**config.mk**
```make
export PLATFORM = ihp-sg13g2
export DESIGN_NAME = ahb_master_arb_flat
export DESIGN_NICKNAME = d
export VERILOG_FILES = /design/src/rtl/ahb_master_arb_if.sv /design/src/rtl/ahb_master_arb.sv /design/src/flat_wrapper.sv
export SDC_FILE = /design/constraint.sdc
export NUM_CORES = 1
export LEC_CHECK = 0
export BUFFER_PORTS_ARGS = -buffer_cell sg13g2_buf_2
export CAP_MARGIN = 40
export CELL_PAD_IN_SITES_DETAIL_PLACEMENT = 1
export CELL_PAD_IN_SITES_GLOBAL_PLACEMENT = 2
export CORE_AREA = 18 18 174 177
export DETAILED_ROUTE_END_ITERATION = 7
export DIE_AREA = 0 0 192 195
export PLACE_DENSITY = 0.94
export SETUP_SLACK_MARGIN = 0.1
export SLEW_MARGIN = 20
export SYNTH_ARGS = -nofsm -noshare
export SYNTH_HDL_FRONTEND = slang
export SYNTH_SLANG_ARGS = --single-unit
```
**constraint.sdc**
```tcl
create_clock -name clk -period 1.9 [get_ports clk]
set_input_delay 0.095 -clock clk [delete_from_list [all_inputs] [get_ports clk]]
set_output_delay 0.095 -clock clk [all_outputs]
set_load 0.05 [all_outputs]
```
**src/rtl/ahb_master_arb_if.sv**
```systemverilog
// rtl/ahb_master_arb_if.sv - Requester-side and AHB master command port bundle for ahb_master_arb
interface ahb_master_arb_if #(
  parameter int NUM_REQ    = 2,
  parameter int ADDR_WIDTH = 32,
  parameter int DATA_WIDTH = 32
);
  localparam int SW = DATA_WIDTH / 8;

  logic [NUM_REQ-1:0]            req_valid;
  logic [NUM_REQ*ADDR_WIDTH-1:0] req_addr;
  logic [NUM_REQ*3-1:0]          req_burst;
  logic [NUM_REQ*3-1:0]          req_size;
  logic [NUM_REQ*4-1:0]          req_prot;
  logic [NUM_REQ-1:0]            req_write;
  logic [NUM_REQ*SW-1:0]         req_strb;
  logic [NUM_REQ*DATA_WIDTH-1:0] req_wdata;
  logic [NUM_REQ-1:0]            req_end_trans;
  logic [NUM_REQ-1:0]            req_ready;
  logic [NUM_REQ-1:0]            req_error;
  logic [DATA_WIDTH-1:0]         rsp_rdata;

  logic                  m_valid;
  logic [ADDR_WIDTH-1:0] m_addr;
  logic [2:0]            m_burst;
  logic [2:0]            m_size;
  logic [3:0]            m_prot;
  logic                  m_write;
  logic [SW-1:0]         m_strb;
  logic [DATA_WIDTH-1:0] m_wdata;
  logic                  m_end_trans;
  logic                  m_ready;
  logic [DATA_WIDTH-1:0] m_rdata;
  logic                  m_error;

  modport master (
    input  req_valid, req_addr, req_burst, req_size, req_prot, req_write,
           req_strb, req_wdata, req_end_trans,
    output req_ready, req_error, rsp_rdata,
    output m_valid, m_addr, m_burst, m_size, m_prot, m_write, m_strb,
           m_wdata, m_end_trans,
    input  m_ready, m_rdata, m_error
  );

  modport slave (
    output req_valid, req_addr, req_burst, req_size, req_prot, req_write,
           req_strb, req_wdata, req_end_trans,
    input  req_ready, req_error, rsp_rdata,
    input  m_valid, m_addr, m_burst, m_size, m_prot, m_write, m_strb,
           m_wdata, m_end_trans,
    output m_ready, m_rdata, m_error
  );
endinterface

```
**src/rtl/ahb_master_arb.sv**
```systemverilog
// rtl/ahb_master_arb.sv - Round-robin owner arbiter for one AHB master command port
// A requester keeps the port from its first beat until its end_trans beat handshakes.
module ahb_master_arb #(
  parameter int NUM_REQ    = 2,
  parameter int ADDR_WIDTH = 32,
  parameter int DATA_WIDTH = 32,
  localparam int GW        = (NUM_REQ > 1) ? $clog2(NUM_REQ) : 1
) (
  input  logic                 clk,
  input  logic                 rst,
  ahb_master_arb_if.master     bus,
  output logic                 busy,
  output logic [GW-1:0]        grant_id,
  output logic                 len_err
);
  localparam int SW = DATA_WIDTH / 8;

  typedef enum logic {IDLE, OWN} state_t;

  state_t          state_q, state_d;
  logic [GW-1:0]   grant_q, grant_d;
  logic [GW-1:0]   last_q, last_d;
  logic [4:0]      beat_cnt_q, beat_cnt_d;
  logic [2:0]      burst_q, burst_d;
  logic            len_err_q, len_err_d;

  logic [GW-1:0]   winner;
  logic            any_valid;
  logic            own;
  logic            hs;
  int              g_idx;
  logic [2:0]      burst_chk;
  logic [5:0]      total_beats;
  logic [5:0]      exp_beats;
  logic            len_bad;

  function automatic logic [GW-1:0] rr_index(input logic [GW-1:0] base, input int k);
    int s;
    s = (int'(base) + k) % NUM_REQ;
    return GW'(s);
  endfunction

  // Scan from farthest to nearest so the index closest after last_q is assigned last.
  always_comb begin
    winner    = '0;
    any_valid = 1'b0;
    for (int k = NUM_REQ; k >= 1; k--) begin
      if (bus.req_valid[rr_index(last_q, k)]) begin
        winner    = rr_index(last_q, k);
        any_valid = 1'b1;
      end
    end
  end

  // Reset gates the mux so an aborted transfer stops forwarding in the reset cycle itself.
  assign own   = (state_q == OWN) && !rst;
  assign g_idx = int'(grant_q);

  always_comb begin
    bus.m_valid     = 1'b0;
    bus.m_addr      = '0;
    bus.m_burst     = '0;
    bus.m_size      = '0;
    bus.m_prot      = '0;
    bus.m_write     = 1'b0;
    bus.m_strb      = '0;
    bus.m_wdata     = '0;
    bus.m_end_trans = 1'b0;
    bus.req_ready   = '0;
    bus.req_error   = '0;
    bus.rsp_rdata   = '0;
    if (own) begin
      bus.m_valid          = bus.req_valid[g_idx];
      bus.m_addr           = bus.req_addr[g_idx*ADDR_WIDTH +: ADDR_WIDTH];
      bus.m_burst          = bus.req_burst[g_idx*3 +: 3];
      bus.m_size           = bus.req_size[g_idx*3 +: 3];
      bus.m_prot           = bus.req_prot[g_idx*4 +: 4];
      bus.m_write          = bus.req_write[g_idx];
      bus.m_strb           = bus.req_strb[g_idx*SW +: SW];
      bus.m_wdata          = bus.req_wdata[g_idx*DATA_WIDTH +: DATA_WIDTH];
      bus.m_end_trans      = bus.req_end_trans[g_idx];
      bus.req_ready[g_idx] = bus.m_ready;
      bus.req_error[g_idx] = bus.m_error & bus.m_ready;
      bus.rsp_rdata        = bus.m_rdata;
    end
  end

  assign hs = bus.m_valid & bus.m_ready;

  // The burst code is trusted only from the first beat; later beats may carry anything.
  always_comb begin
    burst_chk   = (beat_cnt_q == 5'd0) ? bus.m_burst : burst_q;
    total_beats = {1'b0, beat_cnt_q} + 6'd1;
    case (burst_chk)
      3'd0:       exp_beats = 6'd1;
      3'd2, 3'd3: exp_beats = 6'd4;
      3'd4, 3'd5: exp_beats = 6'd8;
      3'd6, 3'd7: exp_beats = 6'd16;
      default:    exp_beats = 6'd0;
    endcase
    len_bad = (burst_chk != 3'd1) && (total_beats != exp_beats);
  end

  always_comb begin
    state_d    = state_q;
    grant_d    = grant_q;
    last_d     = last_q;
    beat_cnt_d = beat_cnt_q;
    burst_d    = burst_q;
    len_err_d  = len_err_q;
    case (state_q)
      IDLE: begin
        if (any_valid) begin
          state_d    = OWN;
          grant_d    = winner;
          last_d     = winner;
          beat_cnt_d = '0;
        end
      end
      OWN: begin
        if (hs) begin
          if (beat_cnt_q == 5'd0) burst_d = bus.m_burst;
          if (beat_cnt_q != 5'd31) beat_cnt_d = beat_cnt_q + 5'd1;
          if (bus.m_end_trans) begin
            state_d = IDLE;
            grant_d = '0;
            if (len_bad) len_err_d = 1'b1;
          end
        end
      end
    endcase
  end

  always_ff @(posedge clk) begin
    if (rst) begin
      state_q    <= IDLE;
      grant_q    <= '0;
      last_q     <= GW'(NUM_REQ - 1);
      beat_cnt_q <= '0;
      burst_q    <= '0;
      len_err_q  <= 1'b0;
    end else begin
      state_q    <= state_d;
      grant_q    <= grant_d;
      last_q     <= last_d;
      beat_cnt_q <= beat_cnt_d;
      burst_q    <= burst_d;
      len_err_q  <= len_err_d;
    end
  end

  assign busy     = (state_q == OWN);
  assign grant_id = grant_q;
  assign len_err  = len_err_q;
endmodule

```
**src/flat_wrapper.sv**
```systemverilog
// flat-port wrapper written by rule: the top's interface ports become plain ports
module ahb_master_arb_flat 
#(
  parameter int NUM_REQ    = 2,
  parameter int ADDR_WIDTH = 32,
  parameter int DATA_WIDTH = 32,
  localparam int GW        = (NUM_REQ > 1) ? $clog2(NUM_REQ) : 1
)
  (clk, rst, busy, grant_id, len_err, bus_req_valid, bus_req_addr, bus_req_burst, bus_req_size, bus_req_prot, bus_req_write, bus_req_strb, bus_req_wdata, bus_req_end_trans, bus_req_ready, bus_req_error, bus_rsp_rdata, bus_m_valid, bus_m_addr, bus_m_burst, bus_m_size, bus_m_prot, bus_m_write, bus_m_strb, bus_m_wdata, bus_m_end_trans, bus_m_ready, bus_m_rdata, bus_m_error);
  ahb_master_arb_if #(.NUM_REQ(NUM_REQ), .ADDR_WIDTH(ADDR_WIDTH), .DATA_WIDTH(DATA_WIDTH)) bus_i ();
  input  logic clk;
  input  logic rst;
  output logic busy;
  output logic [GW-1:0] grant_id;
  output logic len_err;
  input wire logic [$bits(bus_i.req_valid)-1:0] bus_req_valid;
  input wire logic [$bits(bus_i.req_addr)-1:0] bus_req_addr;
  input wire logic [$bits(bus_i.req_burst)-1:0] bus_req_burst;
  input wire logic [$bits(bus_i.req_size)-1:0] bus_req_size;
  input wire logic [$bits(bus_i.req_prot)-1:0] bus_req_prot;
  input wire logic [$bits(bus_i.req_write)-1:0] bus_req_write;
  input wire logic [$bits(bus_i.req_strb)-1:0] bus_req_strb;
  input wire logic [$bits(bus_i.req_wdata)-1:0] bus_req_wdata;
  input wire logic [$bits(bus_i.req_end_trans)-1:0] bus_req_end_trans;
  output wire logic [$bits(bus_i.req_ready)-1:0] bus_req_ready;
  output wire logic [$bits(bus_i.req_error)-1:0] bus_req_error;
  output wire logic [$bits(bus_i.rsp_rdata)-1:0] bus_rsp_rdata;
  output wire logic [$bits(bus_i.m_valid)-1:0] bus_m_valid;
  output wire logic [$bits(bus_i.m_addr)-1:0] bus_m_addr;
  output wire logic [$bits(bus_i.m_burst)-1:0] bus_m_burst;
  output wire logic [$bits(bus_i.m_size)-1:0] bus_m_size;
  output wire logic [$bits(bus_i.m_prot)-1:0] bus_m_prot;
  output wire logic [$bits(bus_i.m_write)-1:0] bus_m_write;
  output wire logic [$bits(bus_i.m_strb)-1:0] bus_m_strb;
  output wire logic [$bits(bus_i.m_wdata)-1:0] bus_m_wdata;
  output wire logic [$bits(bus_i.m_end_trans)-1:0] bus_m_end_trans;
  input wire logic [$bits(bus_i.m_ready)-1:0] bus_m_ready;
  input wire logic [$bits(bus_i.m_rdata)-1:0] bus_m_rdata;
  input wire logic [$bits(bus_i.m_error)-1:0] bus_m_error;
  assign bus_i.req_valid = bus_req_valid;
  assign bus_i.req_addr = bus_req_addr;
  assign bus_i.req_burst = bus_req_burst;
  assign bus_i.req_size = bus_req_size;
  assign bus_i.req_prot = bus_req_prot;
  assign bus_i.req_write = bus_req_write;
  assign bus_i.req_strb = bus_req_strb;
  assign bus_i.req_wdata = bus_req_wdata;
  assign bus_i.req_end_trans = bus_req_end_trans;
  assign bus_req_ready = bus_i.req_ready;
  assign bus_req_error = bus_i.req_error;
  assign bus_rsp_rdata = bus_i.rsp_rdata;
  assign bus_m_valid = bus_i.m_valid;
  assign bus_m_addr = bus_i.m_addr;
  assign bus_m_burst = bus_i.m_burst;
  assign bus_m_size = bus_i.m_size;
  assign bus_m_prot = bus_i.m_prot;
  assign bus_m_write = bus_i.m_write;
  assign bus_m_strb = bus_i.m_strb;
  assign bus_m_wdata = bus_i.m_wdata;
  assign bus_m_end_trans = bus_i.m_end_trans;
  assign bus_i.m_ready = bus_m_ready;
  assign bus_i.m_rdata = bus_m_rdata;
  assign bus_i.m_error = bus_m_error;
  ahb_master_arb #(.NUM_REQ(NUM_REQ), .ADDR_WIDTH(ADDR_WIDTH), .DATA_WIDTH(DATA_WIDTH)) u_core (.clk(clk), .rst(rst), .bus(bus_i), .busy(busy), .grant_id(grant_id), .len_err(len_err));
endmodule
```
==> results of run 1 <==
metrics by stage:
| stage | worst slack (ns) | area, um^2 |
|---|---|---|
| after floorplan | 0.369 | 4130 |
| after global placement | 0.573 | 7070 |
| after detailed placement | 0.476 | 7070 |
| after CTS | 0.332 | 7140 |
| after global routing | 0.174 | 7140 |
| final | 0.370 | 7140 |
cell families (layout without fill, tap and decap cells):
| kind of cell | count (synthesis) | after routing | synth area share |
|---|---|---|---|
| AO/OA/AOI/OAI | 101 | 101 | 0.234 |
| buffers and inverters | 40 | 374 | 0.0798 |
| flip-flops | 12 | 12 | 0.145 |
| multiplexers | 6 | 6 | 0.0273 |
| other | 1 | 12 | 0.00179 |
| AND/OR/NAND/NOR | 243 | 243 | 0.512 |
routing by layer:
metal,vias up,global-route usage,part of all wire
Metal4,0,0,0.0040
Metal5,-,0,0
Metal3,20,0.118,0.47
Metal2,1622,0.168,0.52
Metal1,2003,-,-
cells in the mapped netlist (all sizes together):
cell type	count
a21oi	89
a221oi	3
a22oi	1
and2	38
and3	2
and4	1
buf	34
dfrbpq	12
inv	6
mux2	6
nand2	89
nand2b	80
nand3	5
nand3b	3
nand4	2
nor2	11
nor2b	1
nor3	5
nor4	1
o21ai	8
or2	3
or3	2
tiehi	1
power groups by stage:
stage / Combinational, mW / Sequential [mW] / Clock [mW]
floorplan: 0.350 / 0.356 / 0
global placement: 0.612 / 0.353 / 0
detailed placement: 0.618 / 0.354 / 0
CTS: 0.620 / 0.351 / 0.186
global route: 0.662 / 0.351 / 0.196
finish: 0.617 / 0.351 / 0.182
cells in the final DEF, fill, tap and decap left out:
master | netlist | layout
buf_8 | 2 | 3
a21oi_1 | 87 | 87
nand4_1 | 2 | 2
a21oi_2 | 2 | 2
and4_1 | 1 | 1
nor2b_2 | 1 | 1
o21ai_1 | 8 | 8
a221oi_1 | 3 | 3
tiehi | 1 | 12
a22oi_1 | 1 | 1
mux2_2 | 1 | 1
nand3_1 | 5 | 5
and3_1 | 2 | 2
inv_1 | 5 | 5
inv_2 | 1 | 1
nor2_1 | 11 | 11
nor3_1 | 4 | 4
and2_1 | 38 | 38
or2_1 | 3 | 3
nand2_2 | 1 | 1
nor3_2 | 1 | 1
buf_1 | 30 | 47
nand2_1 | 88 | 88
or3_1 | 2 | 2
nor4_1 | 1 | 1
mux2_1 | 5 | 5
buf_2 | 1 | 318
nand3b_1 | 3 | 3
dfrbpq_1 | 12 | 12
nand2b_1 | 80 | 80
registers in the layout (all words and copies together) (netlist names):
signal / cells
u_core.beat_cnt_q: 5
u_core.grant_id: 1
u_core.busy: 1
u_core.len_err: 1
u_core.last_q: 1
u_core.burst_q: 3
critical path: stages (launching register included):
cell	delay, ns
dfrbpq_1	0.24
buf_2	0.15
buf_1	0.15
buf_1	0.16
buf_1	0.13
buf_1	0.16
nand2_1	0.08
a21oi_1	0.08
buf_2	0.16
cell type report:
class	instances	area [um^2]
Multi-Input combinational cell	350	3130
Fill cell	2014	17000
Tie cell	12	87.1
Inverter	6	34.5
Sequential cell	12	588
Clock buffer	3	70.8
Timing Repair Buffer	365	3230
worst max-delay path by stage:
stage               startpoint          endpoint  slack, ns
3_5_place_dp   u_core.grant_id     bus_m_addr[6]       0.48
6_report       u_core.grant_id     bus_m_addr[4]       0.37
2_1_floorplan  u_core.grant_id  bus_req_error[0]       0.37
4_1_cts        u_core.grant_id     bus_m_addr[6]       0.33
3_3_place_gp               rst    bus_m_addr[10]       0.57
5_1_grt        u_core.grant_id     bus_m_addr[6]       0.17
==> impl_metrics.csv, run 1 <==
group,metric,value,unit
outcome,outcome,"completed",
power,powerDensity,161,nW/um^2
final_layout,stdcell_count,748,
yosys,yosysWarnings,1,
sta,final_max_slew_viol_count,0,
sta,rsz0062_at_grt,"false",
final_layout,fin_util,0.296,
sta,post-route-period-util,0.805,
worst_setup_path,crit_type,"flip-flop to output port",
clock_tree,cts_tree,"done",
sta,drv_fanout,0,
worst_setup_path,critPathLaunchType,"flip-flop",
route,wl,21300,um
route,vias,3645,
yosys,synth-seq-cells,12,
clock_tree,insertion_delay,0.13,ns
clock_tree,path_clk_slew,0.03,ns
clock_tree,cts_setup_buffers,0,
global_routing,antenna_found_initial,0,
floorplan,core-area,24100,um^2
power,ir_drop,1.81,mV
global_routing,grt_pass1_vias,3922,
floorplan,rows,41,
route,wire_per_inst,28.4,um
clock_tree,cts-root-buf,"buf_8",
route,viasPerCell,4.87,
worst_setup_path,required,1.80,ns
sta,hold_slack,0.161,ns
worst_setup_path,crit_fanout,8,
floorplan,num_io_pins,318,
route,routed-wl-metal3,10000,um
yosys,synthTopCellsByArea,"a21oi_1, nand2b_1, nand2_1, dfrbpq_1, and2_1",
yosys,synth_cell_types,31,
route,first_pass_iters,4,
floorplan,die_w,192,um
sta,period_needed,1.53,ns
worst_setup_path,worstSetupEndpointType,"output port",
yosys,yosysSeqAreaShare,0.145,
sta,fmax,654,MHz
yosys,syn_area_per_cell,10.0,um^2
route,ant_nets,0,
job,cap_violations,0,
hold_path,whs_endpoint,"u_core.burst_q[1]",
yosys,netlist_instances,403,
global_routing,track_usage,0.0704,
worst_setup_path,reg2reg_slack,0.60,ns
power,swShare,0.379,
floorplan,taps,0,
sta,finClkSkew,0.000407,ns
global_routing,grt.overflow.total,0,
sta,tns,0,ns
power,p_leak,1010,nW
final_layout,area_delta_synth_final,76.3,%
route,metal2Wirelength,11100,um
hold_path,hp-start,"rst",
clock_tree,cts_resized,0,
clock_tree,cts-buffers-inserted,3,
worst_setup_path,reg2reg_depth,7,
power,clock_power_share,0.159,
hold_path,min_path_cells,2,
place,dpl.hpwl,19200,um
global_routing,grt_start_max_net_pins,9,
power,p_seq_frac,0.305,
final_layout,fin_nets,948,
place,place_inst,745,
worst_setup_path,crit_arrival,1.44,ns
place,globalplace.congestion,0.630,
place,port_buffers,317,
global_routing,grt_pass1_wl,29900,um
clock_tree,hold_buffers,0,
worst_setup_path,worst_r2r_endpoint,"u_core.len_err",
sta,hold_viol_final,0,
final_layout,diodes,0,
floorplan,initial_core_util,0.168,
route,drtIter0Drc,116,
power,p_switching,436,uW
final_layout,drive_above_1_share,0.439,
floorplan,die_h,195,um
floorplan,fp.dieArea,37400,um^2
sta,setup_viol,0,
power,pwr-share-comb,0.536,
route,dr_wl_metal4,84,um
sta,tightest_slew,0.302,ns
clock_tree,max-clock-path-buffers,2,
worst_setup_path,regToRegStartpoint,"u_core.grant_id",
yosys,synth_area_leader_cell,"a21oi_1",
yosys,syn-cell-area,4050,um^2
sta,relSlewSlack,0.880,
hold_path,hp-class,"input port to flip-flop",
route,drc_errors,0,
power,power.total,1.15,mW
power,p_int,713,uW
clock_tree,htree_levels,1,
clock_tree,cts.sinks,12,
yosys,netlist.area_leader.share,0.195,
Power figures use the tool's default switching activity.
==> run 2, diff against run 1 <==
ABC_AREA = 1   (was default)
CORE_AREA = 18 18 191 194   (was 18 18 174 177)
DIE_AREA = 0 0 209 212   (was 0 0 192 195)
PLACE_DENSITY = 0.83   (was 0.94)
clock period = 1.4 ns   (was 1.9 ns; I/O delays follow)
==> run 2 against run 1 <==
Against the previous run:
- register-to-register slack lost 0.42 ns
- first-iteration DRC count rose by 5.2%
- area after synthesis shrank 6.0%
- total power increased by 42%
- worst setup slack worse by 0.19 ns
- utilization is 5.1 points lower
- critical path type is now flip-flop to flip-flop
- critical endpoint is now u_core.len_err
- highest routed layer unchanged
==> impl_metrics.csv, run 2 <==
group,metric,value,unit
worst_setup_path,cp_cell_sequence,"inv_4, nor2_2, buf_8, buf_1, nand3_1, nand2_1, nand2_2, nand2_1, nand2_1, a21oi_1, nand2_1, a21oi_1",
final_layout,reg.largest.list,"u_core.beat_cnt_q: 5 flops, u_core.burst_q: 3 flops",
final_layout,diodes,0,
floorplan,num_io_pins,318,
worst_setup_path,critPathMaxStageDelay,0.20,ns
sta,relSlewSlack,0.910,
yosys,synth_common_cells,"inv_1, o21ai_1, a21oi_1, nor2b_1, buf_1",
yosys,synth.most_common_cell,"inv_1",
floorplan,taps,0,
floorplan,die_w,209,um
hold_path,hp-class,"input port to flip-flop",
place,place_inst,760,
yosys,synth-seq-cells,12,
clock_tree,htree_levels,1,
route,drtIter0Drc,122,
sta,drv_fanout,0,
yosys,synth_cell_types,25,
yosys,synth_area_leader_cell,"o21ai_1",
yosys,syn-cell-area,3800,um^2
clock_tree,cts-buffers-inserted,3,
clock_tree,hold_buffers,0,
floorplan,core-area,30000,um^2
place,globalplace.congestion,0.602,
floorplan,initial_core_util,0.127,
clock_tree,cts-root-buf,"buf_8",
floorplan,rows,46,
worst_setup_path,crit_type,"flip-flop to flip-flop",
global_routing,grt_start_max_net_pins,9,
route,first_pass_iters,4,
sta,post-route-period-util,0.874,
final_layout,mostFrequentLayoutCells,"buf_2, inv_1, o21ai_1",
global_routing,antenna_found_initial,0,
worst_setup_path,required,1.41,ns
yosys,syn_area_per_cell,9.30,um^2
route,wire_per_inst,28.2,um
final_layout,final_common_cell,"buf_2",
yosys,netlist_instances,409,
global_routing,grt.overflow.total,0,
worst_setup_path,cp_top_family,"simple AND/OR/NAND/NOR gates",
yosys,yosysWarnings,1,
route,ant_nets,0,
worst_setup_path,critPathLaunchType,"flip-flop",
floorplan,die_h,212,um
sta,hold_viol_final,0,
final_layout,largest_reg_flops,5,
worst_setup_path,crit_fanout,4,
final_layout,stdcell_count,769,
place,port_buffers,317,
sta,tns,0,ns
final_layout,fillerInstances,2453,
route,viasPerCell,4.95,
sta,period_needed,1.22,ns
global_routing,track_usage,0.0612,
route,wl,21700,um
global_routing,grt_pass1_wl,30500,um
power,powerDensity,222,nW/um^2
route,vias,3806,
global_routing,grt_pass1_vias,3912,
sta,finClkSkew,0.00181,ns
sta,setup_viol,0,
final_layout,fin_nets,969,
sta,hold_slack,0.124,ns
final_layout,drive_above_1_share,0.501,
final_layout,area_delta_synth_final,93.2,%
yosys,synthTopCellsByArea,"o21ai_1, a21oi_1, dfrbpq_1, inv_1, nor2b_1",
power,p_leak,1370,nW
clock_tree,insertion_delay,0.13,ns
power,ir_drop,3.15,mV
yosys,netlist.area_leader.share,0.207,
place,dpl.hpwl,19800,um
final_layout,regArea,591,um^2
sta,rsz0062_at_grt,"false",
yosys,synth_ff_type,"dfrbpq_1",
route,drc_errors,0,
worst_setup_path,crit_arrival,1.23,ns
worst_setup_path,path_common_cell,"nand2_1",
outcome,outcome,"completed",
worst_setup_path,worstSetupEndpointType,"flip-flop",
floorplan,fp.dieArea,44300,um^2
final_layout,multi_input_area,2560,um^2
clock_tree,cts.sinks,12,
clock_tree,max-clock-path-buffers,2,
sta,fmax,818,MHz
yosys,yosysSeqAreaShare,0.155,
worst_setup_path,cp.buffers_inverters,3,
clock_tree,cts_tree,"done",
sta,final_max_slew_viol_count,0,
worst_setup_path,cp_slowest_cell,"dfrbpq_2",
sta,tightest_slew,0.225,ns
job,cap_violations,0,
final_layout,largest-register,"u_core.beat_cnt_q",
clock_tree,path_clk_slew,0.03,ns
## run 2: cell count changes after synthesis, moves of 33 or more
cell / previous run / this run
nand2_1: 88 / 19
o21ai_1: 8 / 87
inv_1: 5 / 93
and2_1: 38 / 3
nor2b_1: 0 / 33
nand2b_1: 80 / 3
## run 2: final timing paths
check | start | end | slack, ns | cells past startpoint
worst min-delay path | rst | u_core.len_err | 0.12 | 2
worst min register to register | u_core.len_err | u_core.len_err | 0.30 | 2
worst max register to register | u_core.busy | u_core.len_err | 0.18 | 12
worst max-delay path | u_core.busy | u_core.len_err | 0.18 | 12
## run 2: what timing repair did
action | in CTS | in global routing
setup buffers | 2 | 4
gates resized for setup | 11 | 21
cloned | 0 | 0
pin swaps | 1 | 3
setup endpoints to repair | 63 | 67
## run 2: kinds of logic (layout without fill, tap and decap cells)
kind of cell / after synthesis / in the layout / synth area share
flops: 12 / 12 / 0.155
simple gates: 93 / 93 / 0.214
compound gates: 176 / 176 / 0.423
xor+xnor: 1 / 1 / 0.00382
other cells: 1 / 12 / 0.00191
buf+inv: 126 / 475 / 0.202
## run 2: area by class of cell
cell class                 count  share of cell area
timing repair buffer         375               0.476
multi-input combinational    270               0.348
sequential                    12              0.0805
inverter                      97              0.0743
tie                           12              0.0118
clock buffer                   3             0.00963
## run 2: worst register-to-register path: stages (launching register included)
cell and delay (ns):
dfrbpq_2 0.20, inv_4 0.04, nor2_2 0.07, buf_8 0.09, buf_1 0.08, nand3_1 0.11
nand2_1 0.10, nand2_2 0.08, nand2_1 0.05, nand2_1 0.06, a21oi_1 0.07, nand2_1 0.08
a21oi_1 0.07
## run 2: routing by layer
layer	vias to the layer above	wire length, um	track usage
Metal4	0	148	0
Metal5	-	0	0
Metal1	2022	-	-
Metal3	29	9090	0.0943
Metal2	1755	12500	0.158
## run 2: power by group
part           switching [mW]  internal, mW
logic                   0.551         0.349
registers             0.00706         0.476
clock network          0.0898         0.158
total                   0.648         0.984
## run 2: through the flow
stage	cell area, um^2	worst slack, ns	util	power (mW)
final	7350	0.177	0.245	1.63
after floorplan	4000	0.0722	-	0.971
after global placement	7080	0.195	0.236	1.35
after global routing	7350	0.0907	0.245	1.72
after detailed placement	7080	0.140	0.236	1.36
after CTS	7200	0.101	0.240	1.62
==> run 3, diff against run 2 <==
ABC_AREA = default   (was 1)
CORE_AREA = 18 18 190 193   (was 18 18 191 194)
DIE_AREA = 0 0 208 211   (was 0 0 209 212)
==> run 3 against run 2 <==
Against the previous run:
- clock power is essentially flat
- register-to-register slack gained 0.02 ns
- critical path type unchanged
- highest routed layer unchanged
- largest cell class unchanged
- first-iteration DRC count grew 29%
- largest power group unchanged
==> impl_metrics.csv, run 3 (same netlist as run 1, synthesis figures left out) <==
group,metric,value,unit
global_routing,antenna_found_initial,0,
route,drc_errors,0,
power,powerDensity,216,nW/um^2
sta,relSlewSlack,0.909,
route,wire_per_inst,28.2,um
outcome,outcome,"completed",
global_routing,grt_pass1_wl,30100,um
worst_setup_path,crit_arrival,1.21,ns
sta,post-route-period-util,0.859,
route,vias,3701,
job,cap_violations,0,
floorplan,taps,0,
worst_setup_path,crit_fanout,6,
place,globalplace.congestion,0.571,
route,dr_wl_metal4,243,um
worst_setup_path,crit_type,"flip-flop to flip-flop",
final_layout,design_area,7330,um^2
sta,period_needed,1.20,ns
final_layout,area_delta_synth_final,81.0,%
final_layout,final_common_cell,"buf_2",
final_layout,reg.largest.list,"u_core.beat_cnt_q: 5 flops, u_core.burst_q: 3 flops",
sta,setup_slack,0.197,ns
final_layout,mostFrequentLayoutCells,"buf_2, nand2_1, a21oi_1",
floorplan,die_w,208,um
global_routing,grt_start_max_net_pins,9,
clock_tree,cts.sinks,12,
floorplan,num_io_pins,318,
power,ir_drop,2.45,mV
route,drtIter0Drc,157,
clock_tree,path_clk_slew,0.03,ns
worst_setup_path,required,1.41,ns
sta,finClkSkew,0.000457,ns
worst_setup_path,reg2reg_depth,7,
clock_tree,htree_levels,1,
sta,final_max_slew_viol_count,0,
route,ant_nets,0,
route,metal2Wirelength,12000,um
clock_tree,insertion_delay,0.13,ns
place,dpl.hpwl,19300,um
clock_tree,hold_buffers,0,
worst_setup_path,critPathMaxStageDelay,0.21,ns
place,pre_cts_ws,0.0893,ns
floorplan,initial_core_util,0.136,
route,viasPerCell,4.89,
route,routed-wl-metal3,9080,um
place,port_buffers,317,
final_layout,largest-register,"u_core.beat_cnt_q",
sta,fmax,831,MHz
sta,drv_fanout,0,
clock_tree,cts-buffers-inserted,3,
sta,setup_viol,0,
global_routing,grt_pass1_vias,3989,
global_routing,grt.overflow.total,0,
clock_tree,cts_tree,"done",
clock_tree,max-clock-path-buffers,2,
worst_setup_path,path_common_cell,"mux2_1",
final_layout,largest_reg_flops,5,
power,p_leak,1360,nW
floorplan,core-area,29800,um^2
final_layout,fin_nets,957,
worst_setup_path,critPathLaunchType,"flip-flop",
final_layout,drive_above_1_share,0.469,
route,wl,21400,um
hold_path,min_path_cells,3,
floorplan,fp.dieArea,43900,um^2
global_routing,track_usage,0.0601,
hold_path,hp-class,"input port to flip-flop",
worst_setup_path,cp_slowest_cell,"dfrbpq_2",
floorplan,die_h,211,um
place,placed_area,7150,um^2
worst_setup_path,cp_cell_sequence,"buf_1, mux2_1, nand2_2, inv_2, mux2_1, a221oi_1, and4_1",
worst_setup_path,worstSetupEndpointType,"flip-flop",
sta,tightest_slew,0.227,ns
floorplan,rows,46,
sta,hold_viol_final,0,
clock_tree,cts-root-buf,"buf_8",
final_layout,diodes,0,
route,first_pass_iters,4,
sta,rsz0062_at_grt,"true",
==> run 3: changes by cell type in the layout (fill, tap and decap cells not counted), sizes merged, moves of 3 or more <==
cell,before,now
a21oi,86,89
and2,3,38
inv,97,6
mux2,0,6
nand2,23,89
nand2b,3,80
nand3,9,5
nand3b,0,3
nor2,16,11
nor2b,35,1
o21ai,87,8
or2,0,3
==> run 3: where the power goes <==
| group | switching (mW) | internal, mW | total, mW |
|---|---|---|---|
| clock network | 0.0878 | 0.158 | 0.247 |
| registers | 0.00532 | 0.470 | 0.476 |
| logic | 0.502 | 0.359 | 0.861 |
==> run 3: final timing paths <==
check | startpoint | slack, ns | end
max reg2reg | u_core.grant_id | 0.20 | u_core.len_err
max | u_core.grant_id | 0.20 | u_core.len_err
min | bus_req_valid[1] | 0.17 | u_core.grant_id
min reg2reg | u_core.burst_q[0] | 0.32 | u_core.burst_q[0]
==> run 3: area by class of cell <==
type,count,area [um^2]
flip-flops and latches,12,590
tie cells,12,87.1
fillers,2439,22500
clock buffers,3,70.8
multi-input cells,350,3150
inverters,6,34.5
repair buffers,374,3390
==> run 3: routing by layer <==
| layer | track usage | vias up | share of wire |
|---|---|---|---|
| Metal1 | - | 2018 | - |
| Metal2 | 0.154 | 1647 | 0.56 |
| Metal3 | 0.0921 | 36 | 0.42 |
| Metal4 | 0 | 0 | 0.011 |
| Metal5 | 0 | - | 0 |
==> run 3: per-stage QoR <==
step | total power [mW] | utilization | hold slack, ns | setup TNS [ns] | instances
6_report | 1.58 | 0.246 | 0.175 | 0 | 757
5_1_grt | 1.66 | 0.246 | 0.195 | 0 | 757
4_1_cts | 1.59 | 0.243 | 0.164 | 0 | 753
3_5_place_dp | 1.33 | 0.240 | 0.300 | 0 | 749
3_3_place_gp | 1.32 | 0.240 | 0.296 | 0 | 749
2_1_floorplan | 0.959 | - | 0.179 | -0.00905 | 414
==> run 3: repair_timing <==
item	4_1_cts	5_1_grt
setup endpoints to repair	43	52
pin swaps	0	1
cloned	0	0
resized for setup	9	12
setup buffers	1	4
==> run 3: critical path, delay by kind of cell, from the launching register on <==
family / cells / cell delay [ns]
AO/OA/AOI/OAI: 1 / 0.12
AND/OR/NAND/NOR: 2 / 0.25
multiplexers: 2 / 0.33
buffers and inverters: 2 / 0.18
flip-flops: 1 / 0.21
